This design was run with modified .lib files in place of the original ASAP7 PDK's. Gate delays, capacitances and power were changed (see the excerpt below), so these are not the results of the original ASAP7. The PDK's .lef, .gds and wire RC files are unchanged.

[config.mk]
export PLATFORM = asap7
export DESIGN_NAME = seq_gen_flat
export DESIGN_NICKNAME = d
export VERILOG_FILES = /design/src/rtl/seq_pkg.sv /design/src/rtl/seq_gen_if.sv /design/src/rtl/seq_rom.sv /design/src/rtl/seq_gen.sv /design/src/flat_wrapper.sv
export SDC_FILE = /design/constraint.sdc
export NUM_CORES = 1
export LEC_CHECK = 0
export ABC_AREA = 1
export BUFFER_PORTS_ARGS = -buffer_cell BUFx2_ASAP7_75t_R
export CAP_MARGIN = 20
export CORE_MARGIN = 3
export CORE_UTILIZATION = 45
export CORNER = WC
export CTS_CLUSTER_SIZE = 10
export DETAILED_ROUTE_END_ITERATION = 7
export PLACE_DENSITY_LB_ADDON = 0.1
export RECOVER_POWER = 50
export SYNTH_ARGS = -nofsm -noshare
export SYNTH_HDL_FRONTEND = slang
export SYNTH_SLANG_ARGS = --single-unit
export WC_NLDM_LIB_FILES = /design/modified/asap7sc7p5t_AO_RVT_SS_nldm_211120.lib /design/modified/asap7sc7p5t_INVBUF_RVT_SS_nldm_220122.lib /design/modified/asap7sc7p5t_OA_RVT_SS_nldm_211120.lib /design/modified/asap7sc7p5t_SIMPLE_RVT_SS_nldm_211120.lib /design/modified/asap7sc7p5t_SEQ_RVT_SS_nldm_220123.lib
[constraint.sdc]
# times in ps, capacitances in fF
create_clock -name clk -period 1170 [get_ports clk]
set_input_delay 58.5 -clock clk [delete_from_list [all_inputs] [get_ports clk]]
set_output_delay 58.5 -clock clk [all_outputs]
set_load 1 [all_outputs]
[src/rtl/seq_pkg.sv]
// Shared definitions for the framed digit-sequence generator.
// State encoding, frame length and the fixed frame pattern.
package seq_pkg;

    typedef enum logic [1:0] {
        S_IDLE = 2'd0,
        S_SEND = 2'd1,
        S_GAP  = 2'd2
    } state_t;

    localparam int PAT_LEN = 6;
    localparam int IDX_W   = 3;

    localparam int PAT_D0 = 1;
    localparam int PAT_D1 = 0;
    localparam int PAT_D2 = 2;
    localparam int PAT_D3 = 2;
    localparam int PAT_D4 = 1;
    localparam int PAT_D5 = 0;

    // Digits 0..2 occur in the pattern, so they are unsafe as filler.
    function automatic logic fill_unsafe(input int v);
        return v <= 2;
    endfunction

endpackage

[src/rtl/seq_gen_if.sv]
// Valid/ready digit stream from the generator to its consumer.
// The generator is the master; the consumer owns out_ready.
interface seq_gen_if #(
    parameter int DW = 4
);
    logic [DW-1:0] out_data;
    logic          out_valid;
    logic          out_ready;

    modport master (
        output out_data,
        output out_valid,
        input  out_ready
    );

    modport slave (
        input  out_data,
        input  out_valid,
        output out_ready
    );
endinterface

[src/rtl/seq_rom.sv]
// Combinational lookup of the frame pattern digit by symbol index.
// Indices past the frame length read as zero.
module seq_rom
    import seq_pkg::*;
#(
    parameter int DW = 4
) (
    input  logic [IDX_W-1:0] idx,
    output logic [DW-1:0]    digit
);

    always_comb begin
        digit = '0;
        unique case (idx)
            3'd0:    digit = DW'(PAT_D0);
            3'd1:    digit = DW'(PAT_D1);
            3'd2:    digit = DW'(PAT_D2);
            3'd3:    digit = DW'(PAT_D3);
            3'd4:    digit = DW'(PAT_D4);
            3'd5:    digit = DW'(PAT_D5);
            default: digit = '0;
        endcase
    end

endmodule

[src/rtl/seq_gen.sv]
// Frame sequence generator: sends N pattern frames separated by
// filler digits over a valid/ready stream, with abort and done.
module seq_gen #(
    parameter int PAT_LEN = seq_pkg::PAT_LEN,
    parameter int DW      = 4
) (
    input  logic          clk,
    input  logic          rst_n,
    input  logic          start,
    input  logic          abort,
    input  logic [3:0]    frames,
    input  logic [3:0]    gap,
    input  logic [DW-1:0] filler,
    seq_gen_if.master     bus,
    output logic          busy,
    output logic          done
);
    import seq_pkg::*;

    localparam logic [IDX_W-1:0] LAST = IDX_W'(PAT_LEN - 1);

    state_t state_q, state_d;

    logic [IDX_W-1:0] idx_q;
    logic [3:0]       frm_cnt_q;
    logic [3:0]       frames_q;
    logic [3:0]       gap_q;
    logic [3:0]       gap_cnt_q;
    logic [DW-1:0]    fill_q;
    logic [DW-1:0]    rom_digit;
    logic             done_q;

    logic hs;
    logic last_sym;
    logic last_frm;
    logic go;

    assign hs       = bus.out_valid && bus.out_ready;
    assign last_sym = idx_q == LAST;
    assign last_frm = (frm_cnt_q + 4'd1) == frames_q;
    assign go       = start && !abort;
    assign done     = done_q;

    seq_rom #(.DW(DW)) u_rom (
        .idx   (idx_q),
        .digit (rom_digit)
    );

    always_ff @(posedge clk or negedge rst_n) begin
        if (!rst_n) state_q <= S_IDLE;
        else        state_q <= state_d;
    end

    always_comb begin
        state_d = state_q;
        unique case (state_q)
            S_IDLE: begin
                if (go) state_d = S_SEND;
            end
            S_SEND: begin
                if (abort) begin
                    state_d = S_IDLE;
                end else if (hs && last_sym) begin
                    if (last_frm)          state_d = S_IDLE;
                    else if (gap_q != '0)  state_d = S_GAP;
                end
            end
            S_GAP: begin
                if (abort)
                    state_d = S_IDLE;
                else if (hs && gap_cnt_q == 4'd1)
                    state_d = S_SEND;
            end
            default: state_d = S_IDLE;
        endcase
    end

    always_comb begin
        bus.out_valid = 1'b0;
        bus.out_data  = '0;
        busy          = 1'b0;
        unique case (state_q)
            S_SEND: begin
                bus.out_valid = 1'b1;
                bus.out_data  = rom_digit;
                busy          = 1'b1;
            end
            S_GAP: begin
                bus.out_valid = 1'b1;
                bus.out_data  = fill_q;
                busy          = 1'b1;
            end
            default: ;
        endcase
    end

    // Abort wins over a same-cycle handshake: nothing is consumed.
    always_ff @(posedge clk or negedge rst_n) begin
        if (!rst_n) begin
            idx_q     <= '0;
            frm_cnt_q <= '0;
            frames_q  <= '0;
            gap_q     <= '0;
            gap_cnt_q <= '0;
            fill_q    <= '0;
            done_q    <= 1'b0;
        end else begin
            done_q <= 1'b0;
            unique case (state_q)
                S_IDLE: begin
                    if (go) begin
                        frames_q  <= (frames == 4'd0) ? 4'd1 : frames;
                        gap_q     <= gap;
                        fill_q    <= fill_unsafe(int'(filler)) ? '1 : filler;
                        idx_q     <= '0;
                        frm_cnt_q <= '0;
                    end
                end
                S_SEND: begin
                    if (!abort && hs) begin
                        if (last_sym) begin
                            idx_q     <= '0;
                            frm_cnt_q <= frm_cnt_q + 4'd1;
                            gap_cnt_q <= gap_q;
                            done_q    <= last_frm;
                        end else begin
                            idx_q <= idx_q + 1'b1;
                        end
                    end
                end
                S_GAP: begin
                    if (!abort && hs) begin
                        gap_cnt_q <= gap_cnt_q - 4'd1;
                        idx_q     <= '0;
                    end
                end
                default: ;
            endcase
        end
    end

endmodule

[src/flat_wrapper.sv]
// flat-port wrapper written by rule: the top's interface ports become plain ports
module seq_gen_flat import seq_pkg::*;
#(
    parameter int PAT_LEN = seq_pkg::PAT_LEN,
    parameter int DW      = 4
)
  (clk, rst_n, start, abort, frames, gap, filler, busy, done, bus_out_data, bus_out_valid, bus_out_ready);
  seq_gen_if #(.DW(DW)) bus_i ();
  input  logic clk;
  input  logic rst_n;
  input  logic start;
  input  logic abort;
  input  logic [3:0] frames;
  input  logic [3:0] gap;
  input  logic [DW-1:0] filler;
  output logic busy;
  output logic done;
  output wire logic [$bits(bus_i.out_data)-1:0] bus_out_data;
  output wire logic [$bits(bus_i.out_valid)-1:0] bus_out_valid;
  input wire logic [$bits(bus_i.out_ready)-1:0] bus_out_ready;
  assign bus_out_data = bus_i.out_data;
  assign bus_out_valid = bus_i.out_valid;
  assign bus_i.out_ready = bus_out_ready;
  seq_gen #(.PAT_LEN(PAT_LEN), .DW(DW)) u_core (.clk(clk), .rst_n(rst_n), .start(start), .abort(abort), .frames(frames), .gap(gap), .filler(filler), .bus(bus_i), .busy(busy), .done(done));
endmodule
[asap7_excerpts/config.mk]
# Some lines of asap7/config.mk
# A value set with ?= is a default, which the design's own settings replace.
export DONT_USE_CELLS          = *x1p*_ASAP7* *xp*_ASAP7*
export DONT_USE_CELLS          += SDF* ICG*
export MIN_ROUTING_LAYER       ?= M2
export MIN_CLK_ROUTING_LAYER   ?= M4
export MAX_ROUTING_LAYER       ?= M7
[asap7_excerpts/tech.lef]
# Some lines of asap7/lef/asap7_tech_1x_201209.lef
LAYER M1
  TYPE ROUTING ;
  DIRECTION VERTICAL ;
  PITCH 0.036 ;
  WIDTH 0.018 ;
END M1
LAYER M2
  TYPE ROUTING ;
  DIRECTION HORIZONTAL ;
  WIDTH 0.018 ;
  PITCH 0.045 0.036 ;
END M2
LAYER M3
  TYPE ROUTING ;
  DIRECTION VERTICAL ;
  PITCH 0.036 ;
  WIDTH 0.018 ;
END M3
LAYER M4
  TYPE ROUTING ;
  DIRECTION HORIZONTAL ;
  PITCH 0.048 ;
  WIDTH 0.024 ;
END M4
LAYER M5
  TYPE ROUTING ;
  DIRECTION VERTICAL ;
  PITCH 0.048 ;
  WIDTH 0.024 ;
END M5
LAYER M6
  TYPE ROUTING ;
  DIRECTION HORIZONTAL ;
  PITCH 0.064 ;
  WIDTH 0.032 ;
END M6
LAYER M7
  TYPE ROUTING ;
  DIRECTION VERTICAL ;
  PITCH 0.064 ;
  WIDTH 0.032 ;
  TYPE ROUTING ;
  DIRECTION VERTICAL ;
END M7
# Some lines of asap7/lef/asap7sc7p5t_28_R_1x_220121a.lef
SITE asap7sc7p5t
  CLASS CORE ;
  SIZE 0.054 BY 0.270 ;
END asap7sc7p5t
[asap7_excerpts/setRC.tcl]
# Some lines of asap7/setRC.tcl
# kohm/um and fF/um, for estimates until the routed wires are extracted.
set_layer_rc -layer M2 -resistance 4.62311E-02 -capacitance 1.84542E-01
set_layer_rc -layer M3 -resistance 3.63251E-02 -capacitance 1.53955E-01
set_layer_rc -layer M4 -resistance 2.03083E-02 -capacitance 1.89434E-01
set_layer_rc -layer M5 -resistance 1.93005E-02 -capacitance 1.71593E-01
set_layer_rc -layer M6 -resistance 1.18619E-02 -capacitance 1.76146E-01
set_layer_rc -layer M7 -resistance 1.25311E-02 -capacitance 1.47030E-01
set_wire_rc -signal -resistance 3.23151E-02 -capacitance 1.73323E-01
set_wire_rc -clock -resistance 5.13971E-02 -capacitance 1.44549E-01
[asap7_excerpts/modified/cells.lib]
/* modified .lib: these are not the original PDK's values */
/* An excerpt, not the whole library; the values are the modified ones that the flow read. Cells:
   for some kinds of gate, the type with the most total area after synthesis (run 1). Some cells of
   the worst setup path after layout (run 1) are included. Some of that path's arcs have their delay
   table, with only the index points near the path's slews and loads. The other tables are samples,
   cut to their first index points. All files have the units and conditions of the first. Other
   cells, attributes and tables are omitted. */
/* /design/modified/asap7sc7p5t_AO_RVT_SS_nldm_211120.lib (modified) */
library (asap7sc7p5t_AO_RVT_SS_nldm_211120) {
  delay_model : table_lookup;
  capacitive_load_unit (1,ff);
  leakage_power_unit : "1pW";
  time_unit : "1ps";
  voltage_unit : "1V";
  input_threshold_pct_fall : 50;
  input_threshold_pct_rise : 50;
  nom_voltage : 0.63;
  output_threshold_pct_fall : 50;
  output_threshold_pct_rise : 50;
  slew_lower_threshold_pct_fall : 10;
  slew_lower_threshold_pct_rise : 10;
  slew_upper_threshold_pct_fall : 90;
  slew_upper_threshold_pct_rise : 90;
  lu_table_template (delay_template_7x7_x1) {
    variable_1 : input_net_transition;
    variable_2 : total_output_net_capacitance;
  }
  cell (AOI21x1_ASAP7_75t_R) {
    area : 0.11664;
    leakage_power () {
      value : 976.736;
    }
    pin (Y) {
      direction : output;
      function : "(!A1 * !B) + (!A2 * !B)";
      timing () {
        related_pin : "A1";
        timing_sense : negative_unate;
        timing_type : combinational;
        cell_rise (delay_template_7x7_x1) {
          index_1 ("5, 10");
          index_2 ("0.36, 0.72, 1.44");
          values ( \
            "10.3583, 12.4723, 16.5428", \
            "11.3807, 13.5102, 17.6395" \
          );
        }
      }
    }
    pin (A1) {
      direction : input;
      capacitance : 1.00886;
    }
    pin (A2) {
      direction : input;
      capacitance : 0.867645;
    }
    pin (B) {
      direction : input;
      capacitance : 1.04502;
    }
  }
}
/* /design/modified/asap7sc7p5t_INVBUF_RVT_SS_nldm_220122.lib (modified) */
library (asap7sc7p5t_INVBUF_RVT_SS_nldm_211120) {
  lu_table_template (delay_template_7x7_x1) {
    variable_1 : input_net_transition;
    variable_2 : total_output_net_capacitance;
  }
  power_lut_template (power_template_7x7_x1) {
    variable_1 : input_transition_time;
    variable_2 : total_output_net_capacitance;
  }
  cell (BUFx2_ASAP7_75t_R) {
    area : 0.0729;
    leakage_power () {
      value : 1395.57;
    }
    pin (Y) {
      direction : output;
      function : "A";
      timing () {
        related_pin : "A";
        timing_sense : positive_unate;
        timing_type : combinational;
        cell_rise (delay_template_7x7_x1) {
          index_1 ("10, 20, 40");
          index_2 ("1.44, 2.88, 5.76");
          values ( \
            "24.4629, 29.4118, 38.3037", \
            "27.8042, 32.7085, 41.7011", \
            "34.1329, 39.0562, 48.0572" \
          );
        }
      }
    }
    pin (A) {
      direction : input;
      capacitance : 0.63819;
    }
  }
  cell (INVx1_ASAP7_75t_R) {
    area : 0.04374;
    leakage_power () {
      value : 650.585;
    }
    pin (Y) {
      direction : output;
      function : "!A";
      timing () {
        related_pin : "A";
        timing_sense : negative_unate;
        timing_type : combinational;
        cell_rise (delay_template_7x7_x1) {
          index_1 ("5, 10, 20");
          index_2 ("0.72, 1.44");
          values ( \
            "9.43923, 13.8921", \
            "11.1202, 15.6038", \
            "14.4495, 19.0274" \
          );
        }
        cell_fall (delay_template_7x7_x1) {
          index_1 ("80, 160, 320");
          index_2 ("0.72, 1.44, 2.88, 5.76");
          values ( \
            "23.0134, 30.6422, 41.8264, 58.2768", \
            "31.1421, 41.6763, 57.0878, 80.4386", \
            "41.6835, 56.5249, 78.1786, 110.799" \
          );
        }
      }
      internal_power () {
        related_pin : "A";
        rise_power (power_template_7x7_x1) {
          index_1 ("5, 10, 20");
          index_2 ("0.72, 1.44");
          values ( \
            "0.07095, 0.0720453", \
            "0.0689218, 0.070483", \
            "0.0665979, 0.0676772" \
          );
        }
      }
    }
    pin (A) {
      direction : input;
      capacitance : 0.526677;
    }
  }
}
/* /design/modified/asap7sc7p5t_OA_RVT_SS_nldm_211120.lib (modified) */
library (asap7sc7p5t_OA_RVT_SS_nldm_211120) {
  lu_table_template (delay_template_7x7_x1) {
    variable_1 : input_net_transition;
    variable_2 : total_output_net_capacitance;
  }
  cell (OA21x2_ASAP7_75t_R) {
    area : 0.10206;
    leakage_power () {
      value : 1597.24;
    }
    pin (Y) {
      direction : output;
      function : "(A1 * B) + (A2 * B)";
      timing () {
        related_pin : "A2";
        timing_sense : positive_unate;
        timing_type : combinational;
        cell_fall (delay_template_7x7_x1) {
          index_1 ("20, 40, 80");
          index_2 ("1.44, 2.88");
          values ( \
            "49.9065, 56.4775", \
            "57.597, 64.135", \
            "70.4686, 77.2522" \
          );
        }
      }
    }
    pin (A1) {
      direction : input;
      capacitance : 0.579696;
    }
    pin (A2) {
      direction : input;
      capacitance : 0.613504;
    }
    pin (B) {
      direction : input;
      capacitance : 0.600717;
    }
  }
}
/* /design/modified/asap7sc7p5t_SIMPLE_RVT_SS_nldm_211120.lib (modified) */
library (asap7sc7p5t_SIMPLE_RVT_SS_nldm_211120) {
  lu_table_template (delay_template_7x7_x1) {
    variable_1 : input_net_transition;
    variable_2 : total_output_net_capacitance;
  }
  power_lut_template (power_template_7x7_x1) {
    variable_1 : input_transition_time;
    variable_2 : total_output_net_capacitance;
  }
  cell (AND3x1_ASAP7_75t_R) {
    area : 0.08748;
    leakage_power () {
      value : 919.758;
    }
    pin (Y) {
      direction : output;
      function : "(A * B * C)";
      timing () {
        related_pin : "A";
        timing_sense : positive_unate;
        timing_type : combinational;
        cell_rise (delay_template_7x7_x1) {
          index_1 ("5, 10");
          index_2 ("0.72, 1.44");
          values ( \
            "27.1849, 32.1303", \
            "28.2111, 33.1272" \
          );
        }
      }
    }
    pin (A) {
      direction : input;
      capacitance : 0.696808;
    }
    pin (B) {
      direction : input;
      capacitance : 0.649139;
    }
    pin (C) {
      direction : input;
      capacitance : 0.648136;
    }
  }
  cell (NOR2x1_ASAP7_75t_R) {
    area : 0.08748;
    leakage_power () {
      value : 689.79;
    }
    pin (Y) {
      direction : output;
      function : "(!A * !B)";
      timing () {
        related_pin : "B";
        timing_sense : negative_unate;
        timing_type : combinational;
        cell_rise (delay_template_7x7_x1) {
          index_1 ("20, 40, 80");
          index_2 ("5.76, 11.52");
          values ( \
            "41.1544, 71.8112", \
            "46.4654, 77.2188", \
            "57.392, 88.0807" \
          );
        }
      }
      internal_power () {
        related_pin : "B";
        rise_power (power_template_7x7_x1) {
          index_1 ("5, 10");
          index_2 ("0.72, 1.44");
          values ( \
            "0.189807, 0.192569", \
            "0.184718, 0.188031" \
          );
        }
      }
    }
    pin (A) {
      direction : input;
      capacitance : 1.10944;
    }
    pin (B) {
      direction : input;
      capacitance : 1.12767;
    }
  }
  cell (OR3x1_ASAP7_75t_R) {
    area : 0.08748;
    leakage_power () {
      value : 576.835;
    }
    pin (Y) {
      direction : output;
      function : "(A) + (B) + (C)";
      timing () {
        related_pin : "A";
        timing_sense : positive_unate;
        timing_type : combinational;
        cell_rise (delay_template_7x7_x1) {
          index_1 ("5, 10");
          index_2 ("0.72, 1.44, 2.88");
          values ( \
            "20.9834, 26.2992, 36.4855", \
            "22.8856, 28.2276, 38.4618" \
          );
        }
      }
    }
    pin (A) {
      direction : input;
      capacitance : 0.483278;
    }
    pin (B) {
      direction : input;
      capacitance : 0.449595;
    }
    pin (C) {
      direction : input;
      capacitance : 0.450053;
    }
  }
  cell (TIEHIx1_ASAP7_75t_R) {
    area : 0.04374;
    leakage_power () {
      value : 1.03824;
    }
    pin (H) {
      direction : output;
      function : "1";
    }
  }
  cell (XOR2x2_ASAP7_75t_R) {
    area : 0.16038;
    leakage_power () {
      value : 2271.16;
    }
    pin (Y) {
      direction : output;
      function : "(A * !B) + (!A * B)";
      timing () {
        related_pin : "A";
        timing_sense : positive_unate;
        timing_type : combinational;
        when : "!B";
        cell_rise (delay_template_7x7_x1) {
          index_1 ("5, 10");
          index_2 ("1.44, 2.88");
          values ( \
            "23.0016, 27.2531", \
            "24.0158, 28.2582" \
          );
        }
      }
    }
    pin (A) {
      direction : input;
      capacitance : 1.0506;
    }
    pin (B) {
      direction : input;
      capacitance : 1.11743;
    }
  }
}
/* /design/modified/asap7sc7p5t_SEQ_RVT_SS_nldm_220123.lib (modified) */
library (asap7sc7p5t_SEQ_RVT_SS_nldm_220123) {
  lu_table_template (delay_template_7x7) {
    variable_1 : input_net_transition;
    variable_2 : total_output_net_capacitance;
  }
  power_lut_template (passive_power_template_7x1) {
    variable_1 : input_transition_time;
  }
  cell (DFFASRHQNx1_ASAP7_75t_R) {
    area : 0.37908;
    leakage_power () {
      value : 2843.12;
    }
    pin (QN) {
      direction : output;
      function : "IQN";
      timing () {
        related_pin : "CLK";
        timing_sense : non_unate;
        timing_type : rising_edge;
        cell_rise (delay_template_7x7) {
          index_1 ("40, 80");
          index_2 ("5.76, 11.52");
          values ( \
            "177.992, 230.445", \
            "192.71, 245.149" \
          );
        }
      }
    }
    pin (CLK) {
      direction : input;
      capacitance : 0.47304;
      internal_power () {
        when : "(!D * !RESETN * !SETN * !QN)";
        rise_power (passive_power_template_7x1) {
          index_1 ("5, 10");
          values ( \
            "0.201655, 0.200161" \
          );
        }
      }
    }
    pin (D) {
      direction : input;
      capacitance : 0.575314;
    }
    pin (RESETN) {
      direction : input;
      capacitance : 0.767387;
    }
    pin (SETN) {
      direction : input;
      capacitance : 1.11879;
    }
    ff (IQN,IQNN) {
      clear : "!SETN";
      clocked_on : "CLK";
      next_state : "!D";
      preset : "!RESETN";
    }
  }
}
The following results are with the modified .lib, not the original.
# After elaboration in Yosys (flattened, before gate mapping)

Index checks and enable logic that the tools add are counted.
W data, S select, Z words.

Multiplexer cells: 29
Equal/unequal tests: 15
Bitwise operators: 0
Multipliers: 0
Shift-type cells: 0
Order comparisons: 1
Reduce and logical (&&, ||, !) cells: 21
Div/mod/pow operators: 0
$add $sub $neg: 3

Operator list:

| cell                  | count |
|---|---|
| $mux W4               | 8 |
| $pmux W4 S2           | 3 |
| $reduce_and A4 Y1     | 4 |
| $mux W2               | 7 |
| $mux W3               | 4 |
| $pmux W3 S3           | 1 |
| $ne A2 B1 Y1 const B  | 4 |
| $eq A3 B2 Y1 const B  | 2 |
| $eq A3 B3 Y1 const B  | 2 |
| $ne A3 B2 Y1 const B  | 2 |
| $pmux W2 S3           | 1 |
| $reduce_or A2 Y1      | 3 |
| $logic_and A1 B1 Y1   | 5 |
| $add A4 B1 Y4 const B | 1 |
| $eq A4 B1 Y1 const B  | 1 |
| $eq A4 B4 Y1          | 1 |
| $le A4 B2 Y1 const B  | 1 |
| $logic_not A4 Y1      | 1 |
| $mux W1               | 4 |
| $ne A4 B2 Y1 const B  | 1 |
| $pmux W2 S2           | 1 |
| $reduce_bool A2 Y1    | 2 |
| $reduce_bool A4 Y1    | 1 |
| $sub A4 B1 Y4 const B | 1 |
| 8 further kinds       | 8 |

Bits in read-only memories: 0
Input port bits: 17
Memory bits (writable): 0
Logic and storage cells: 77
Register bits: 26
Output and inout port bits: 7
Latch bits: 0
Memories: 0

# Depth between registers and ports, before layout

Gate-level depths: netlist (run 1).

Depth in word-level cells: 8
Gate-level depth with buffers: 9
Mapped depth without buffers: 8

# Modules after synthesis

From an unflattened synthesis (run 1), not the netlist that was laid out.

Cells, all modules: 189
Area total of the unflattened synthesis: 25.121 µm²

By module, submodules not included:

| module  | times used | sequential area each (µm²) | area an instance (µm²) | cells an instance |
|---|---|---|---|---|
| seq_gen | 1          | 9.856                      | 24.640                 | 183 |
| seq_rom | 1          | 0.000                      | 0.481                  | 6 |

# Worst setup path before layout (run 1)

OpenSTA, ideal clock, no wires.

Path type: reg2reg
From: reg u_core.state_q[1]
To: reg u_core.state_q[0]
Path slack: 734.5 ps
Required time: 1,122.2 ps
Clock period less this slack: 435.5 ps
Stages on the path, launching flop included: 9
Data arrival time: 387.8 ps
Buffers on the path: 0
Setup time: 47.8 ps
Cells stage by stage: DFFASRHQNx1 INVx1 AND3x1 INVx1 AOI21x1 NOR3x1 INVx1 AOI21x1 AOI21x1

Cells in the longest elaborated chain, start to end: 7
Elaborated cells between the ends (all ways): 14
Classes of those cells: eq/ne (6); mux (2); reduce/logical (6)

RTL lines:

| element                                      | line                         | source |
|---|---|---|
| start: declaration                           | seq_gen.sv:22                | `state_t state_q, state_d;` |
| start signal: assignment                     | seq_gen.sv:51                | `else state_q <= state_d;` |
| $eq A2 B1 Y1 or $eq A2 B2 Y1 (tied branches) | seq_gen.sv:56, seq_gen.sv:82 |  |
| $reduce_or A2 Y1 (no source line)            | n/a                          |  |
| $mux W1                                      | seq_gen.sv:82                | `unique case (state_q)` |
| $logic_and A1 B1 Y1                          | seq_gen.sv:38                | `assign hs = bus.out_valid && bus.out_ready;` |
| $logic_and A1 B1 Y1 (on tied branches)       | seq_gen.sv:71, seq_gen.sv:63 |  |
| $ne A3 B2 Y1 (no source line)                | n/a                          |  |
| $reduce_and A4 Y1 (no source line)           | n/a                          |  |

Parallel ways exist; a longest one is shown, timed or not.
A chain may end at the register's enable or synchronous reset.

# Worst setup path after layout (run 1)

From: reg u_core.state_q[0]
To: out bus_out_data[1]

Cells in the longest elaborated chain, start to end: 2
Elaborated cells between the ends (all ways): 3
Classes of those cells: eq/ne (2); mux (1)

RTL lines:

| element                                      | line               | source |
|---|---|---|
| $eq A2 B2 Y1 or $eq A2 B1 Y1 (tied branches) | seq_gen.sv:82      |  |
| $pmux W4 S2 *                                | seq_gen.sv:82      |  |
| end: declaration                             | flat_wrapper.sv:18 | `output wire logic [$bits(bus_i.out_data)-1:0] bus_out_data;` |

Every way passes the cells marked *; elsewhere a longest branch is shown, timed or not.

# The excerpt's cells in the synthesized netlist (run 1)

Cells by type:

| cell                          | count | area (µm²) |
|---|---|---|
| DFFASRHQNx1                   | 26    | 9.856 |
| NOR2x1                        | 27    | 2.362 |
| INVx1                         | 36    | 1.575 |
| AOI21x1                       | 13    | 1.516 |
| XOR2x2                        | 7     | 1.123 |
| AND3x1                        | 11    | 0.962 |
| OA21x2                        | 4     | 0.408 |
| OR3x1                         | 2     | 0.175 |
| BUFx2                         | 2     | 0.146 |
| TIEHIx1                       | 1     | 0.044 |
| types not in the excerpt (18) | 47    | 5.365 |
| all cells                     | 176   | 23.532 |

# Slew, load and delay along the final worst setup path (run 1)

Extracted parasitics: loads include the wires, and delays are computed at the effective capacitance, not at the whole load.

Path type: reg2out
Clock arrival at the launching flip-flop: 74.4 ps

Arcs:

| cell        | pins    | transitions | wire delay to the input (ps) | input slew (ps) | fanout | load capacitance (fF) | arc delay (ps) | arrival at the output (ps) |
|---|---|---|---|---|---|---|---|---|
| DFFASRHQNx1 | CLK->QN | rise->rise  | 0.0                          | 71.8            | 8      | 7.22                  | 202.8          | 277.2 |
| INVx1       | A->Y    | rise->fall  | 0.3                          | 167.3           | 3      | 2.84                  | 57.5           | 335.1 |
| NOR2x1      | B->Y    | fall->rise  | 0.2                          | 64.6            | 9      | 8.44                  | 66.9           | 402.2 |
| INVx1       | A->Y    | rise->fall  | 0.3                          | 119.5           | 2      | 1.40                  | 35.5           | 437.9 |
| OA21x2      | A2->Y   | fall->fall  | 0.1                          | 38.7            | 1      | 0.55                  | 53.0           | 491.1 |
| INVx1       | A->Y    | fall->rise  | 0.0                          | 18.3            | 1      | 0.69                  | 13.7           | 504.8 |
| BUFx2       | A->Y    | rise->rise  | 0.0                          | 15.1            | 1      | 1.29                  | 25.6           | 530.4 |

Data arrival time: 530.6 ps
Required time: 1,111.5 ps
Path slack: 580.9 ps

The following results are with the modified .lib, not the original.
==> results.toml, run 1 <==
[status]
status = "finished clean"

[detailed_routing]
routed_wl_um = 449
routedWlPerCell_um = 1.56
m2Wirelength_um = 163
drc_errors = 0
num_vias = 1602
wl_m4_um = 42
avgViaCountPerCell = 5.56
drt_first_pass_iters = 2
wl_m3_um = 218
drtAntennaViolNets = 0
drt_iter0_markers = 49

[grt]
grt_overflow = 0
grt_max_degree = 21
grt_first_pass_wirelength_um = 725
grtUsageTotal_pct = 3.13
grt_pass1_vias = 1584

[cells_and_area]
final-seq-area_sq_um = 9.86
num-fill-cells = 277
drive_gt1_share_pct = 29.4
area_growth_syn_to_layout_pct = 22.0
final_cell_area_sq_um = 28.7
multi_input_area_sq_um = 11.6
fin_nets = 256
diodes = 0

[clock_tree]
cts.sinks = 26
cts_tree = "built"
clk_pin_slew_ps = 72
clkLatencyLatePin_ps = 76
post-cts-setup-buffer-count = 0
cts-buffers-inserted = 3
htreeDepth = 1
clk_path_buf_depth = 2
root_buffer = "BUFx2"

[timing]
min_period_ps = 589
finalCritPeriodShare_pct = 50.3
rsz0062_at_grt = "false"
slew_violations = 0
fin_skew_ps = 8.78
timing.fmax_mhz = 1700
tns_ps = 0
slew_headroom_pct = 47.7
tightest_slew_ps = 167
finalHoldViolCount = 0
setup_viol = 0

[setup_path]
arrival_ps = 531
crit_path_start_kind = "register"
critPathCaptureType = "primary output"
r2r_cells = 7
worst-path-max-fanout = 9
cp.required_ps = 1112
critical_path_class = "reg -> out"

[synthesis]
synth.top_cell.area_share_pct = 41.9
yosysUniqueCellTypes = 28
synthFlopType = "DFFASRHQNx1"
syn_inst = 176
ys_warn_count = 1
ys_top_cells_by_area = "DFFASRHQNx1, NOR2x1, INVx1"
synth-seq-cells = 26
yosysTopAreaCell = "DFFASRHQNx1"
synth-async-reset-ratio_pct = 100
synth_area_sq_um = 23.5
yosysMostFrequentCell = "INVx1"
yosys-top-cells-count = "INVx1, NOR2x1, DFFASRHQNx1"
ys_seq_area_share_pct = 41.9
synth.avg_cell_area_sq_um = 0.134

[pwr]
p_per_area_nw_per_um2 = 3670
peakVddDrop_mv = 0.801
p_leak_nw = 173
power.total_w = 0.000105

[floorplan]
initial_core_util_pct = 48.5
core-area_sq_um = 48.5
rows = 25
die_area_sq_um = 175
die_x_um = 13.2
die_h_um = 13.2
io_pins = 24

[worst_hold_path]
hold_path.class = "in -> reg"
whs_path_depth = 3

[placement]
numPortBuffers = 23
postPlaceCellArea_sq_um = 27.4
dp_hpwl_um = 368
place.gp.congestion = 0.501

[run]
drv_cap = 0
routing by layer:
layer,global-route usage (%),vias up,share of wire [%]
M7,0,-,0
M6,0,0,0
M5,1.40,0,5.8
M4,1.56,20,9.4
M3,6.09,60,49
M2,6.21,869,36
M1,-,653,-
metrics by stage:
stage	utilization (%)	cells	setup slack [ps]	hold slack (ps)
floorplan	-	201	734	20.4
finish	59.2	288	581	5.27
global placement	56.5	270	696	82.5
detailed placement	56.5	270	685	83.3
global route	59.2	288	550	0.943
CTS	58.9	286	577	2.76
kinds of logic (layout without fill, tap and decap cells):
logic type	count (synthesis)	in the layout	share of synthesized area, %
XOR/XNOR	11	11	7.56
flip-flops	26	26	41.9
other	1	26	0.186
AO/OA/AOI/OAI	42	42	20.4
buffers and inverters	42	79	8.80
AND/OR/NAND/NOR	54	54	21.1
sequential cells by signal (all words and copies together), names as in the netlist:
register	cells
u_core.done	1
u_core.frames_q	4
u_core.gap_cnt_q	4
u_core.gap_q	4
u_core.fill_q	4
u_core.frm_cnt_q	4
u_core.state_q	2
u_core.idx_q	3
critical path: stages, from the launching register on:
cell and delay [ps]:
DFFASRHQNx1 203, INVx1 57, NOR2x1 67, INVx1 36, OA21x2 53, INVx1 14
BUFx2 26
area by class of cell:
cell class | count | share of cell area (%)
clock inverters | 1 | 0.305
well taps | 50 | 5.08
inverters | 38 | 5.89
repair buffers | 37 | 9.40
clock buffers | 3 | 0.762
flip-flops and latches | 26 | 34.3
multi-input cells | 107 | 40.3
tie cells | 26 | 3.96
where the power goes:
| group | internal [W] | switching, W | total, W |
|---|---|---|---|
| clock | 0.00000163 | 0.00000707 | 0.00000870 |
| sequential | 0.0000300 | 0.0000107 | 0.0000407 |
| combinational | 0.0000255 | 0.0000304 | 0.0000560 |
worst paths after layout:
path / endpoint / startpoint / slack, ps
max in group asynchronous: u_core.frm_cnt_q[1] / rst_n / 1049
worst max-delay path: bus_out_data[1] / u_core.state_q[0] / 581
worst min-delay path: u_core.gap_q[1] / gap[1] / 5
worst max register to register: u_core.frames_q[0] / u_core.state_q[0] / 654
worst min register to register: u_core.fill_q[1] / u_core.fill_q[1] / 104
min in group asynchronous: u_core.frm_cnt_q[3] / rst_n / 6
placed cells by master (no fill, tap or decap), drive strengths merged:
cell,count
AND2,8
AND3,12
AND4,2
AO21,15
AO22,3
AO31,1
AOI21,13
AOI211,1
AOI22,3
AOI221,1
BUF,40
DFFASRHQN,26
INV,39
NOR2,28
NOR3,2
OA21,4
OA211,1
OR3,2
TIEHI,26
XNOR2,4
XOR2,7
repair_timing:
| item | 4_1_cts | 5_1_grt |
|---|---|---|
| gates resized for setup | 0 | 0 |
| endpoints found under the hold margin | 34 | 2 |
| hold buffers | 12 | 2 |
Power figures use the tool's default switching activity.
==> run 2, diff against run 1 <==
==> constraint.sdc (replaced) <==
# times in ps, capacitances in fF
create_clock -name clk -period 546 [get_ports clk]
set_input_delay 27.3 -clock clk [delete_from_list [all_inputs] [get_ports clk]]
set_output_delay 27.3 -clock clk [all_outputs]
set_load 1 [all_outputs]
The following results are with the modified .lib, not the original.
==> run 2 against run 1 <==
Effect of this change: final cell count increased by 8.3%; clock skew grew 1.3 ps; total power rose by 120%; worst hold slack better by 0.067 ps.
==> results.toml, run 2 (synthesis gave the netlist of run 1 again) <==
[clock_tree]
htreeDepth = 1
cts_resized = 0
clkLatencyLatePin_ps = 76
clk_pin_slew_ps = 69
cts_tree = "built"
cts.sinks = 26
cts-buffers-inserted = 3
clk_path_buf_depth = 2
root_buffer = "BUFx2"

[grt]
grt_overflow = 0
grt_max_degree = 27
grtUsageTotal_pct = 3.21
grt_first_pass_wirelength_um = 748
grt_pass1_vias = 1663

[floorplan]
die_area_sq_um = 175
die_x_um = 13.2
die_h_um = 13.2
core-area_sq_um = 48.5
io_pins = 24
rows = 25
initial_core_util_pct = 48.5

[pwr]
seq_power_share_pct = 36.2
netSwitchingFraction_pct = 45.5
comb_power_share_pct = 55.9
internal_power_w = 0.000127
peakVddDrop_mv = 1.75
p_switching_w = 0.000106
clkPwrFrac_pct = 7.9
power.total_w = 0.000234
p_leak_nw = 193
p_per_area_nw_per_um2 = 7660

[timing]
setup_viol = 0
rsz0062_at_grt = "false"
finalCritPeriodShare_pct = 94.3
tns_ps = 0
fin_skew_ps = 10.1
min_period_ps = 515
finalHoldViolCount = 0
slew_violations = 0
tightest_slew_ps = 175
timing.fmax_mhz = 1940
slew_headroom_pct = 45.4

[setup_path]
endpoint = "u_core.frames_q[0]"
max_stage_delay_ps = 141
critical_path_class = "reg -> reg"
crit_chain = "BUFx3 -> BUFx3 -> AND2x2 -> AND2x2 -> INVx2 -> NOR2x1 -> AOI221x1 -> BUFx2 -> INVx1 -> BUFx2"
critPathCaptureType = "register"
arrival_ps = 562
worst-path-max-fanout = 17
r2r_slack_ps = 31
r2r_cells = 10
startpoint = "u_core.state_q[1]"
r2r-end = "u_core.frames_q[0]"
worstReg2RegStart = "u_core.state_q[1]"
crit_path_start_kind = "register"
cp.required_ps = 593
cp_slowest_cell = "DFFASRHQNx1"

[detailed_routing]
avgViaCountPerCell = 5.41
m2Wirelength_um = 171
routedWlPerCell_um = 1.49
wl_m3_um = 223
wl_m4_um = 35
num_vias = 1688
drc_errors = 0
drtAntennaViolNets = 0
routed_wl_um = 466
drt_iter0_markers = 48
drt_first_pass_iters = 3

[cells_and_area]
area_growth_syn_to_layout_pct = 29.6
fin_nets = 280
diodes = 0
drive_gt1_share_pct = 35.9
final_cell_mix = "BUFx2, INVx1, NOR2x1"
final_common_cell = "BUFx2"

[placement]
dp_hpwl_um = 371
place.gp.congestion = 0.519
numPortBuffers = 23

[run]
drv_cap = 0

[worst_hold_path]
hold_path.class = "in -> reg"

[status]
status = "finished clean"
-- run 2: how the worst min path moves through the flow --
stage | start | to | slack [ps] | depth (start not counted)
after floorplan | rst_n | u_core.done | -11 | 0
after global placement | rst_n | u_core.frm_cnt_q[0] | 51 | 1
after detailed placement | rst_n | u_core.frm_cnt_q[0] | 52 | 1
after CTS | frames[2] | u_core.frames_q[2] | 1 | 5
after global routing | bus_out_ready | u_core.gap_cnt_q[0] | 4 | 5
final | bus_out_ready | u_core.gap_cnt_q[0] | 5 | 5
-- run 2: layout make-up --
| class | count | area (sq um) |
|---|---|---|
| Timing Repair Buffer | 61 | 4.48 |
| Tap cell | 50 | 1.46 |
| Inverter | 38 | 1.69 |
| Fill cell | 304 | 18.0 |
| Sequential cell | 26 | 9.86 |
| Clock buffer | 3 | 0.219 |
| Multi-Input combinational cell | 107 | 11.6 |
| Clock inverter | 1 | 0.0875 |
| Tie cell | 26 | 1.14 |
-- run 2: worst max-delay path, delay by kind of cell, from the launching register on --
family          cells  cell delay (ps)
compound gates      1               24
buf+inv             6              188
flops               1              141
simple gates        3              132
-- run 2: what timing repair did --
| item | CTS | global route |
|---|---|---|
| hold buffers | 32 | 2 |
| setup buffers | 2 | 1 |
| endpoints found under the hold margin | 44 | 2 |
| setup endpoints to repair | 1 | 1 |
-- run 2: routing by layer --
metal / share of wire, % / vias up / global-route usage [%]
M7: 0 / - / 0
M6: 0 / 0 / 0
M5: 7.5 / 0 / 1.81
M4: 7.5 / 19 / 1.36
M3: 48 / 53 / 6.28
M2: 37 / 915 / 6.24
M1: - / 701 / -
-- run 2: metrics by stage --
| stage | setup slack [ps] | hold WS (ps) | instances | utilization [%] | instance area [sq um] |
|---|---|---|---|---|---|
| 6_report | 31.1 | 5.34 | 312 | 62.9 | 30.5 |
| 5_1_grt | 12.9 | 4.47 | 312 | 62.9 | 30.5 |
| 4_1_cts | 20.7 | 1.21 | 309 | 62.4 | 30.3 |
| 3_5_place_dp | 86.8 | 51.8 | 271 | 56.6 | 27.5 |
| 3_3_place_gp | 95.1 | 50.8 | 271 | 56.6 | 27.5 |
| 2_1_floorplan | 110 | -10.8 | 201 | - | 24.6 |
-- run 2: power groups by stage --
stage	combinational, W	clock [W]	sequential, W
floorplan	0.000110	0	0.0000818
detailed placement	0.000121	0	0.0000877
finish	0.000130	0.0000185	0.0000846
CTS	0.000130	0.0000189	0.0000850
global route	0.000139	0.0000201	0.0000861
global placement	0.000119	0	0.0000872
==> run 3, diff against run 2 <==
--- a/config.mk
+++ b/config.mk
@@ -13,6 +13,7 @@
 export CORNER = WC
 export CTS_CLUSTER_SIZE = 10
 export DETAILED_ROUTE_END_ITERATION = 7
+export GPL_TIMING_DRIVEN = 0
 export PLACE_DENSITY_LB_ADDON = 0.1
 export RECOVER_POWER = 50
 export SYNTH_ARGS = -nofsm -noshare
==> constraint.sdc (replaced) <==
# times in ps, capacitances in fF
create_clock -name clk -period 546 [get_ports clk]
set_input_delay 109.2 -clock clk [delete_from_list [all_inputs] [get_ports clk]]
set_output_delay 109.2 -clock clk [all_outputs]
set_load 1 [all_outputs]
The following results are with the modified .lib, not the original.
==> run 3 against run 2 <==
Effect of this change: register-to-register slack better by 40 ps; clock power is 2% lower; die area stayed put; clock-buffer cell count stayed put; final area is 5.3% lower; routed wire length is 3.6% lower; largest cell class unchanged; sequential power is 3.2% lower; global-route usage is 0.096 points lower; worst setup slack worse by 11 ps; flip-flop and latch count stayed put.
==> results.toml, run 3 (synthesis gave the netlist of run 1 again) <==
[detailed_routing]
drtAntennaViolNets = 0
routed_wl_um = 449
avgViaCountPerCell = 5.59
drc_errors = 0
drt_iter0_markers = 31
routedWlPerCell_um = 1.58
drt_first_pass_iters = 3
num_vias = 1594

[timing]
finalHoldViolCount = 0
tns_ps = 0
rsz0062_at_grt = "false"
finalCritPeriodShare_pct = 96.4
min_period_ps = 526
fin_ws_ps = 19.6
tightest_slew_ps = 175
slew_headroom_pct = 45.4
setup_viol = 0
timing.fmax_mhz = 1900
fin_skew_ps = 8.21
slew_violations = 0

[cells_and_area]
num-fill-cells = 299
fin_nets = 253
area_growth_syn_to_layout_pct = 22.7
diodes = 0
final_cell_mix = "INVx1, BUFx2, DFFASRHQNx1, TIEHIx1, NOR2x1"
drive_gt1_share_pct = 31.1

[setup_path]
max_stage_delay_ps = 149
critPathCaptureType = "primary output"
cpLargestDelayFamily = "flip-flops"
arrival_ps = 417
worst-path-max-fanout = 3
cp.required_ps = 437
crit_chain = "BUFx6f -> NOR2x2 -> INVx3 -> OR3x1 -> OA21x2 -> INVx2 -> BUFx3"
crit_path_start_kind = "register"
critical_path_class = "reg -> out"
cp_slowest_cell = "DFFASRHQNx1"
worst-path-buf-inv = 4

[floorplan]
rows = 25
initial_core_util_pct = 48.5
core-area_sq_um = 48.5
die_x_um = 13.2
io_pins = 24
die_h_um = 13.2
die_area_sq_um = 175

[grt]
grt_overflow = 0
grtUsageTotal_pct = 3.12
grt_max_degree = 27
grt_pass1_vias = 1555
grt_first_pass_wirelength_um = 723

[placement]
numPortBuffers = 23
place.gp.congestion = 0.528
dp_hpwl_um = 371
place_ws_ps = 25.0

[clock_tree]
clk_pin_slew_ps = 70
cts_hold_buf = 0
clkLatencyLatePin_ps = 74
cts-buffers-inserted = 3
htreeDepth = 1
root_buffer = "BUFx2"
clk_path_buf_depth = 2
cts_tree = "built"
cts.sinks = 26

[run]
drv_cap = 0

[pwr]
p_leak_nw = 183
p_per_area_nw_per_um2 = 8210
peakVddDrop_mv = 1.92

[status]
status = "finished clean"

[worst_hold_path]
hold_path.class = "in -> async"
## run 3: final timing paths
kind / cells after the start / slack, ps / start / end
worst max register to register: 8 / 71 / u_core.state_q[1] / u_core.gap_cnt_q[1]
worst min-delay path: 1 / 27 / rst_n / u_core.frm_cnt_q[2]
min in group clk: 2 / 32 / gap[3] / u_core.gap_q[3]
max in group asynchronous: 1 / 464 / rst_n / u_core.fill_q[2]
worst min register to register: 1 / 107 / u_core.fill_q[1] / u_core.fill_q[1]
worst max-delay path: 7 / 20 / u_core.state_q[0] / bus_out_data[1]
## run 3: repair_timing
action / CTS / global route
endpoints found under the setup margin: 1 / 2
pin swaps: 1 / 1
setup buffers: 6 / 1
resized for setup: 2 / 6
hold endpoints to repair: 0 / 0
## run 3: final cells by class
type,instances,area [sq um],share of cell area [%]
Sequential cell,26,9.86,34.1
Multi-Input combinational cell,107,11.7,40.5
Tap cell,50,1.46,5.05
Buffer,4,0.379,1.31
Tie cell,26,1.14,3.94
Clock buffer,3,0.219,0.758
Clock inverter,1,0.0875,0.303
Inverter,38,1.76,6.11
Timing Repair Buffer,30,2.29,7.93
## run 3: where the power goes
group / internal (W) / leakage, nW / switching [W]
combinational: 0.0000608 / 137 / 0.0000761
sequential: 0.0000643 / 42.5 / 0.0000176
clock: 0.00000348 / 3.39 / 0.0000146
## run 3: metal layers
metal	global-route usage [%]	vias up	wire length, um
M7	0	-	0
M6	0	0	0
M5	1.74	2	34
M4	1.45	24	38
M3	5.98	58	214
M2	6.10	862	161
M1	-	648	-
## run 3: stage by stage
| step | hold WS [ps] | total power, W | instance area [sq um] | utilization [%] | instances |
|---|---|---|---|---|---|
| 6_report | 26.9 | 0.000237 | 28.9 | 59.5 | 285 |
| 5_1_grt | 23.9 | 0.000249 | 28.9 | 59.5 | 285 |
| 2_1_floorplan | 71.1 | 0.000192 | 24.6 | - | 201 |
| 3_5_place_dp | 111 | 0.000212 | 27.8 | 57.3 | 274 |
| 4_1_cts | 28.6 | 0.000235 | 28.6 | 59.0 | 284 |
| 3_3_place_gp | 107 | 0.000209 | 27.8 | 57.3 | 274 |
